File: src/rtl/seq_div16_8_if.sv
// Handshake bundle for the sequential divider: operand side and result side,
// each with its own valid/ready pair.
interface seq_div16_8_if #(
  parameter int DW = 16,
  parameter int VW = 8
);
  logic          in_valid;
  logic          in_ready;
  logic [DW-1:0] dividend;
  logic [VW-1:0] divisor;
  logic          out_valid;
  logic          out_ready;
  logic [DW-1:0] quotient;
  logic [VW-1:0] remainder;
  logic          div_zero;

  modport master (
    output in_valid, dividend, divisor, out_ready,
    input  in_ready, out_valid, quotient, remainder, div_zero
  );

  modport slave (
    input  in_valid, dividend, divisor, out_ready,
    output in_ready, out_valid, quotient, remainder, div_zero
  );
endinterface

File: src/rtl/seq_div16_8.sv
// Restoring divider: DW-bit dividend by VW-bit divisor, one quotient bit per clock.
// state | meaning
// IDLE  | waiting for an operand handshake
// BUSY  | DW shift/subtract iterations
// DONE  | result presented until the consumer takes it
module seq_div16_8 #(
  parameter int DW = 16,
  parameter int VW = 8
) (
  input  logic          clk,
  input  logic          rst,
  seq_div16_8_if.slave  bus
);
  localparam int CW = $clog2(DW);

  typedef enum logic [1:0] {IDLE, BUSY, DONE} state_t;

  state_t        state_q, state_d;
  logic [DW-1:0] q_q, q_d;
  logic [VW:0]   r_q, r_d;
  logic [VW-1:0] d_q, d_d;
  logic [CW-1:0] cnt_q, cnt_d;
  logic [DW-1:0] quo_q, quo_d;
  logic [VW-1:0] rem_q, rem_d;
  logic          dz_q, dz_d;

  logic [VW:0]   trial;
  logic [VW:0]   diff;
  logic          fits;

  // The trial value is one bit wider than the divisor so the compare never overflows.
  assign trial = {r_q[VW-1:0], q_q[DW-1]};
  assign diff  = trial - {1'b0, d_q};
  assign fits  = (trial >= {1'b0, d_q});

  always_comb begin
    state_d = state_q;
    q_d     = q_q;
    r_d     = r_q;
    d_d     = d_q;
    cnt_d   = cnt_q;
    quo_d   = quo_q;
    rem_d   = rem_q;
    dz_d    = dz_q;
    unique case (state_q)
      IDLE: begin
        if (bus.in_valid) begin
          q_d   = bus.dividend;
          d_d   = bus.divisor;
          r_d   = '0;
          cnt_d = CW'(DW - 1);
          dz_d  = 1'b0;
          if (bus.divisor == '0) begin
            quo_d   = '1;
            rem_d   = bus.dividend[VW-1:0];
            dz_d    = 1'b1;
            state_d = DONE;
          end else begin
            state_d = BUSY;
          end
        end
      end
      BUSY: begin
        r_d   = fits ? diff : trial;
        q_d   = {q_q[DW-2:0], fits};
        cnt_d = cnt_q - 1'b1;
        if (cnt_q == '0) begin
          quo_d   = q_d;
          rem_d   = r_d[VW-1:0];
          state_d = DONE;
        end
      end
      DONE: begin
        if (bus.out_ready) state_d = IDLE;
      end
      default: state_d = IDLE;
    endcase
  end

  always_ff @(posedge clk) begin
    if (rst) begin
      state_q <= IDLE;
      q_q     <= '0;
      r_q     <= '0;
      d_q     <= '0;
      cnt_q   <= '0;
      quo_q   <= '0;
      rem_q   <= '0;
      dz_q    <= 1'b0;
    end else begin
      state_q <= state_d;
      q_q     <= q_d;
      r_q     <= r_d;
      d_q     <= d_d;
      cnt_q   <= cnt_d;
      quo_q   <= quo_d;
      rem_q   <= rem_d;
      dz_q    <= dz_d;
    end
  end

  // Result registers are separate from the shift registers so outputs hold across the next operation.
  assign bus.in_ready  = (state_q == IDLE);
  assign bus.out_valid = (state_q == DONE);
  assign bus.quotient  = quo_q;
  assign bus.remainder = rem_q;
  assign bus.div_zero  = dz_q;
endmodule

File: src/flat_wrapper.sv
// flat-port wrapper written by rule: the top's interface ports become plain ports
module seq_div16_8_flat 
#(
  parameter int DW = 16,
  parameter int VW = 8
)
  (clk, rst, bus_in_valid, bus_dividend, bus_divisor, bus_out_ready, bus_in_ready, bus_out_valid, bus_quotient, bus_remainder, bus_div_zero);
  seq_div16_8_if #(.DW(DW), .VW(VW)) bus_i ();
  input  logic clk;
  input  logic rst;
  input wire logic [$bits(bus_i.in_valid)-1:0] bus_in_valid;
  input wire logic [$bits(bus_i.dividend)-1:0] bus_dividend;
  input wire logic [$bits(bus_i.divisor)-1:0] bus_divisor;
  input wire logic [$bits(bus_i.out_ready)-1:0] bus_out_ready;
  output wire logic [$bits(bus_i.in_ready)-1:0] bus_in_ready;
  output wire logic [$bits(bus_i.out_valid)-1:0] bus_out_valid;
  output wire logic [$bits(bus_i.quotient)-1:0] bus_quotient;
  output wire logic [$bits(bus_i.remainder)-1:0] bus_remainder;
  output wire logic [$bits(bus_i.div_zero)-1:0] bus_div_zero;
  assign bus_i.in_valid = bus_in_valid;
  assign bus_i.dividend = bus_dividend;
  assign bus_i.divisor = bus_divisor;
  assign bus_i.out_ready = bus_out_ready;
  assign bus_in_ready = bus_i.in_ready;
  assign bus_out_valid = bus_i.out_valid;
  assign bus_quotient = bus_i.quotient;
  assign bus_remainder = bus_i.remainder;
  assign bus_div_zero = bus_i.div_zero;
  seq_div16_8 #(.DW(DW), .VW(VW)) u_core (.clk(clk), .rst(rst), .bus(bus_i));
endmodule
File: config.mk
export PLATFORM = asap7
export DESIGN_NAME = seq_div16_8_flat
export DESIGN_NICKNAME = d
export VERILOG_FILES = /design/src/rtl/seq_div16_8_if.sv /design/src/rtl/seq_div16_8.sv /design/src/flat_wrapper.sv
export SDC_FILE = /design/constraint.sdc
export NUM_CORES = 1
export LEC_CHECK = 0
export BUFFER_PORTS_ARGS = -buffer_cell BUFx2_ASAP7_75t_R
export CORE_AREA = 0.5 0.5 11.3 11.5
export CORNER = BC
export CTS_BUF_LIST = BUFx8_ASAP7_75t_R
export CTS_CLUSTER_SIZE = 30
export DETAILED_ROUTE_END_ITERATION = 10
export DIE_AREA = 0 0 11.8 12
export GPL_TIMING_DRIVEN = 1
export PLACE_DENSITY = 0.69
export SETUP_SLACK_MARGIN = 30.0
export SYNTH_ARGS = -nofsm -noshare
export SYNTH_HDL_FRONTEND = slang
export SYNTH_SLANG_ARGS = --single-unit
File: constraint.sdc
# times in ps, capacitances in fF
create_clock -name clk -period 752 [get_ports clk]
set_clock_uncertainty 20 [all_clocks]
set_input_delay 188 -clock clk [delete_from_list [all_inputs] [get_ports clk]]
set_output_delay 188 -clock clk [all_outputs]
set_load 1 [all_outputs]
==> impl_metrics.tcl, run 1 <==
set metrics [dict create \
    vias 3681 \
    maxCapViolCount 0 \
    max_freq_ghz 2.41 \
    max_slew.worst_pin.slew_ps 216 \
    cts_tree "done" \
    rows 40 \
    final_common_cell "INVx1" \
    drc_errors 0 \
    yosys_warnings 1 \
    initial_core_util_pct 44.1 \
    hold_depth 1 \
    powerDensity_nw_per_um2 9310 \
    grt_pass1_wl_mm 1.58 \
    finalSetupTns_ps 0 \
    drive_gt1_share_pct 40.0 \
    cellLeakagePower_nw 34.4 \
    worstPathArrival_ps 432 \
    final_cell_mix "INVx1 (66), DFFHQNx1 (63), OA211x2 (54), BUFx2 (54), AO21x1 (39)" \
    worstReg2RegStart "u_core.state_q[0]$_SDFFE_PP0P_" \
    ys_seq_elements 63 \
    ys.flop_type "DFFHQNx1" \
    clock_latency_ps 40 \
    route.m3.wl_um 450 \
    grt_setup_unrepaired "false" \
    syn_area_per_cell_um2 0.127 \
    cts.repair.resized 0 \
    slew_headroom_pct 32.6 \
    area_growth_syn_to_layout_pct 12.3 \
    period_share_pct 55.2 \
    cts_buffer_depth 2 \
    critPathRequiredTime_ps 768 \
    wl_m4_um 83 \
    syn_nets 433 \
    drtAntennaViolNets 0 \
    critPathKind "in -> reg" \
    finalPower_w 0.000535 \
    status "finished, final reports clean" \
    hold_viol 0 \
    fillers 585 \
    cts_htree_levels 3 \
    cts_root_buf "BUFx8" \
    place.port_buffers 54 \
    critPathLaunch "bus_in_valid" \
    diodes 0 \
    wl_um 973 \
    clock-sinks 63 \
    place_hpwl_um 697 \
    cts_inserted_buffers 9 \
    synth.cell_area_um2 51.1 \
    setup_viol 0 \
    gp_congestion 0.534 \
    ff2ff_path_depth 7 \
    nets 471 \
    reg2reg_slack_ps 436 \
    die_w_um 11.8 \
    worstHoldStart "u_core.bus.div_zero$_SDFFE_PP0P_" \
    clkTransAtPathRegs_ps 12 \
    min_to "u_core.bus.div_zero$_SDFFE_PP0P_" \
    async_reset_ff_share_pct 0 \
    grt_pass1_vias 3437 \
    drt_iter0_markers 86 \
    cp_max_fo 30 \
    coreArea_um2 116 \
    avgRoutedWirePerCell_um 1.85 \
    dieArea_um2 142 \
    drt-m2-wl_um 415 \
    syn_inst 404 \
    die_y_um 12 \
    ios 55 \
    r2r-end "u_core.bus.remainder[0]$_SDFFE_PP0P_" \
    ctsHoldBuffers 0 \
    timing.hold.worst.class "reg -> reg" \
    fin_crit_ps 415 \
    regArea_um2 18.4 \
    fin_util_pct 49.5 \
    seq_area_frac_synth_pct 35.9 \
    grt_usage_pct 8.55 \
    viasPerCell 6.98 \
    worstSetupEndpointType "flop" \
    grt_max_degree 49 \
    firstDrtPassIters 4 \
    peakVddDrop_v 0.00309 \
    top_layer_used "M5" \
    yosysUniqueCellTypes 37 \
    multi_input_area_um2 27.7 \
    start_kind "primary input" \
    gr-total-overflow 0 \
    report.final.slew_viol_count 0 \
    postCtsSetupRepairBufs 0 \
]
==> critical path: stages <==
cell	delay (ps)
BUFx2	20
OAI21x1	69
AO211x2	76
AOI21x1	18
AND3x1	17
OA21x2	12
OR3x1	19
==> synth_stat cells (3+ instances only) <==
library cell	count	area share [%]
XOR2x2	4	1.3
OA31x2	3	1.3
NOR2x1	3	0.51
AND2x2	17	2.9
AOI21x1	3	0.68
DFFHQNx1	63	36
OA211x2	54	12
AO32x1	3	0.68
AO22x1	4	1.0
NAND2x1	24	4.1
XNOR2x2	9	2.8
AND3x1	12	2.1
INVx1	65	5.6
AOI221x1	3	1.2
OA21x2	14	2.8
BUFx2	24	3.4
AOI211x1	10	3.4
OR3x1	21	3.6
OAI21x1	3	0.68
AO21x1	39	6.7
AO221x1	4	1.1
==> flip-flops by register name (all words and copies together) (netlist names) <==
| name | count |
|---|---|
| u_core.d_q | 8 |
| u_core.r_q | 8 |
| u_core.bus.remainder | 8 |
| u_core.bus.quotient | 16 |
| u_core.q_q | 16 |
| u_core.state_q | 2 |
| u_core.bus.div_zero | 1 |
| u_core.cnt_q | 4 |
==> routing by layer <==
layer,global-route usage [%],vias to the layer above
M4,2.46,30
M3,15.2,194
M2,22.4,1967
M6,0,0
M1,-,1490
M5,2.23,0
M7,0,-
==> how the worst max path moves through the flow <==
stage                                                 endpoint  slack, ps
final                     u_core.bus.remainder[0]$_SDFFE_PP0P_        337
after global routing      u_core.bus.remainder[0]$_SDFFE_PP0P_        326
after CTS                 u_core.bus.remainder[0]$_SDFFE_PP0P_        339
after detailed placement  u_core.bus.remainder[0]$_SDFFE_PP0P_        295
after global placement    u_core.bus.remainder[0]$_SDFFE_PP0P_        299
after floorplan           u_core.bus.remainder[1]$_SDFFE_PP0P_        371
==> cell families (layout without fill, tap and decap cells) <==
logic type	count (synthesis)	in the layout	synth area share, %
AOI/OAI and AO/OA	145	145	33.5
and+or+nand+nor	87	87	15.6
xor gates and xnor gates	14	14	4.42
DFF	63	63	35.9
buffers and inverters	93	136	9.95
adders and majority gates	2	2	0.656
==> report_power, final <==
group          switching [W]  internal (W)
clock              0.0000520     0.0000637
sequential         0.0000195      0.000172
combinational       0.000117      0.000111
total               0.000188      0.000347
==> through the flow <==
step                hold WS (ps)  instances  cell area (um^2)  worst slack (ps)
floorplan                   17.8        404              51.1               371
global placement            19.6        511              55.3               299
detailed placement          19.4        511              55.3               295
CTS                         20.2        527              57.4               339
global route                21.7        527              57.4               326
finish                      19.9        527              57.4               337
==> final cells by class <==
cell class,instances,share of cell area [%]
flip-flops and latches,63,32.0
repair buffers,55,7.01
multi-input cells,248,48.2
clock buffers,10,3.05
clock inverters,6,0.761
inverters,65,4.95
well taps,80,4.06
Note: power is estimated with default switching activity, not from simulation.
==> run 2, diff against run 1 <==
PLACE_DENSITY = 0.71   (was 0.69)
clock period = 380 ps   (was 752 ps; I/O delays follow)
==> impl_metrics.tcl, run 2 (synthesis gave the netlist of run 1 again) <==
set metrics [dict create \
    critPathKind "reg -> reg" \
    drc_errors 0 \
    crit_path_max_incr_delay_ps 54 \
    ios 55 \
    cts_inserted_buffers 9 \
    p_sw_share_pct 35.8 \
    cts.repair.resized 0 \
    die_w_um 11.8 \
    clock-sinks 63 \
    fin_crit_ps 278 \
    powerDensity_nw_per_um2 18300 \
    rows 40 \
    grt_pass1_vias 3427 \
    crit_path_cell_trace "XNOR2x1 -> NAND3x2 -> OR5x1 -> OA211x2 -> OAI21x1 -> AND3x2 -> OA31x2" \
    nets 475 \
    grt_usage_pct 8.50 \
    grt_setup_unrepaired "false" \
    avgRoutedWirePerCell_um 1.82 \
    die_y_um 12 \
    pre_cts_slack_ps 71.7 \
    grt_max_degree 50 \
    cts_buffer_depth 2 \
    cts_root_buf "BUFx8" \
    drtAntennaViolNets 0 \
    timing.hold.worst.class "reg -> reg" \
    gr-total-overflow 0 \
    p_sw_w 0.000378 \
    vias 3797 \
    clock_power_share_pct 21.5 \
    hold_viol 0 \
    coreArea_um2 116 \
    clock_latency_ps 40 \
    place_hpwl_um 701 \
    ctsHoldBuffers 0 \
    gp_congestion 0.529 \
    setup_ws_ps 102 \
    setup_viol 0 \
    cellInternalPower_w 0.000677 \
    worstPathArrival_ps 290 \
    critPathRequiredTime_ps 392 \
    slew_headroom_pct 69.1 \
    status "finished, final reports clean" \
    grt_pass1_wl_mm 1.57 \
    start_kind "flop" \
    final_common_cell "INVx1" \
    fin_util_pct 49.8 \
    maxCapViolCount 0 \
    drt_iter0_markers 107 \
    max_freq_ghz 3.60 \
    period_share_pct 73.1 \
    dieArea_um2 142 \
    cp_max_fo 12 \
    final_cell_mix "INVx1 (65), DFFHQNx1 (63), OA211x2 (54), BUFx2 (54), AO21x1 (39)" \
    combPwrFrac_pct 42.6 \
    area_growth_syn_to_layout_pct 13.1 \
    cts_tree "done" \
    peakVddDrop_v 0.00693 \
    p_seq_share_pct 36.0 \
    worstSetupEndpointType "flop" \
    cellLeakagePower_nw 34.7 \
    diodes 0 \
    cpMaxStageDelayCell "DFFHQNx1" \
    place.port_buffers 54 \
    firstDrtPassIters 3 \
    initial_core_util_pct 44.1 \
    clkTransAtPathRegs_ps 12 \
    finalSetupTns_ps 0 \
    viasPerCell 7.15 \
    drive_gt1_share_pct 40.8 \
    cts_htree_levels 3 \
    postCtsSetupRepairBufs 0 \
    report.final.slew_viol_count 0 \
    wl_um 969 \
    max_slew.worst_pin.slew_ps 98.9 \
]
run 2: changes by cell type in the layout (fill, tap and decap cells not counted):
cell / previous run / this run
BUFx3: 1 / 4
BUFx6f: 0 / 1
BUFx8: 10 / 9
INVx1: 66 / 65
INVx4: 1 / 2
INVx5: 1 / 2
run 2: layout make-up:
class,instances,area (um^2)
fillers,608,58.2
multi-input cells,248,27.7
flip-flops and latches,63,18.4
repair buffers,59,4.43
inverters,65,2.84
well taps,80,2.33
clock buffers,9,1.57
clock inverters,7,0.583
run 2: power by group through the flow:
stage                     Sequential (W)  Clock (W)  Combinational [W]
final                           0.000380   0.000226           0.000449
after global routing            0.000383   0.000235           0.000472
after CTS                       0.000380   0.000228           0.000451
after detailed placement        0.000387          0           0.000449
after global placement          0.000387          0           0.000447
after floorplan                 0.000379          0           0.000412
run 2: worst max-delay path: cells and delay by family (launching register included):
family / cells / cell delay, ps
flops: 1 / 54
xor+xnor: 1 / 30
compound gates: 3 / 79
simple gates: 3 / 82
run 2: metrics by stage:
step                area [um^2]  cells  power (W)  hold slack [ps]
finish                     57.8    531    0.00106             21.0
global route               57.8    531    0.00109             20.9
CTS                        57.8    531    0.00106             20.6
detailed placement         55.7    515   0.000837             19.6
global placement           55.7    515   0.000834             20.3
floorplan                  51.1    404   0.000791             17.8
run 2: metal layers:
| layer | routed length, um | up-vias | track usage, % |
|---|---|---|---|
| M1 | - | 1498 | - |
| M2 | 398 | 2036 | 21.2 |
| M3 | 452 | 226 | 15.9 |
| M4 | 91 | 37 | 1.81 |
| M5 | 27 | 0 | 2.97 |
| M6 | 0 | 0 | 0 |
| M7 | 0 | - | 0 |
run 2: worst paths after layout:
check / from / endpoint / slack, ps / cells past startpoint
max: u_core.d_q[5]$_SDFFE_PP0P_ / u_core.r_q[5]$_SDFFE_PP0P_ / 102 / 7
min: u_core.bus.div_zero$_SDFFE_PP0P_ / u_core.bus.div_zero$_SDFFE_PP0P_ / 21 / 1
max reg2reg: u_core.d_q[5]$_SDFFE_PP0P_ / u_core.r_q[5]$_SDFFE_PP0P_ / 102 / 7
min reg2reg: u_core.bus.div_zero$_SDFFE_PP0P_ / u_core.bus.div_zero$_SDFFE_PP0P_ / 21 / 1
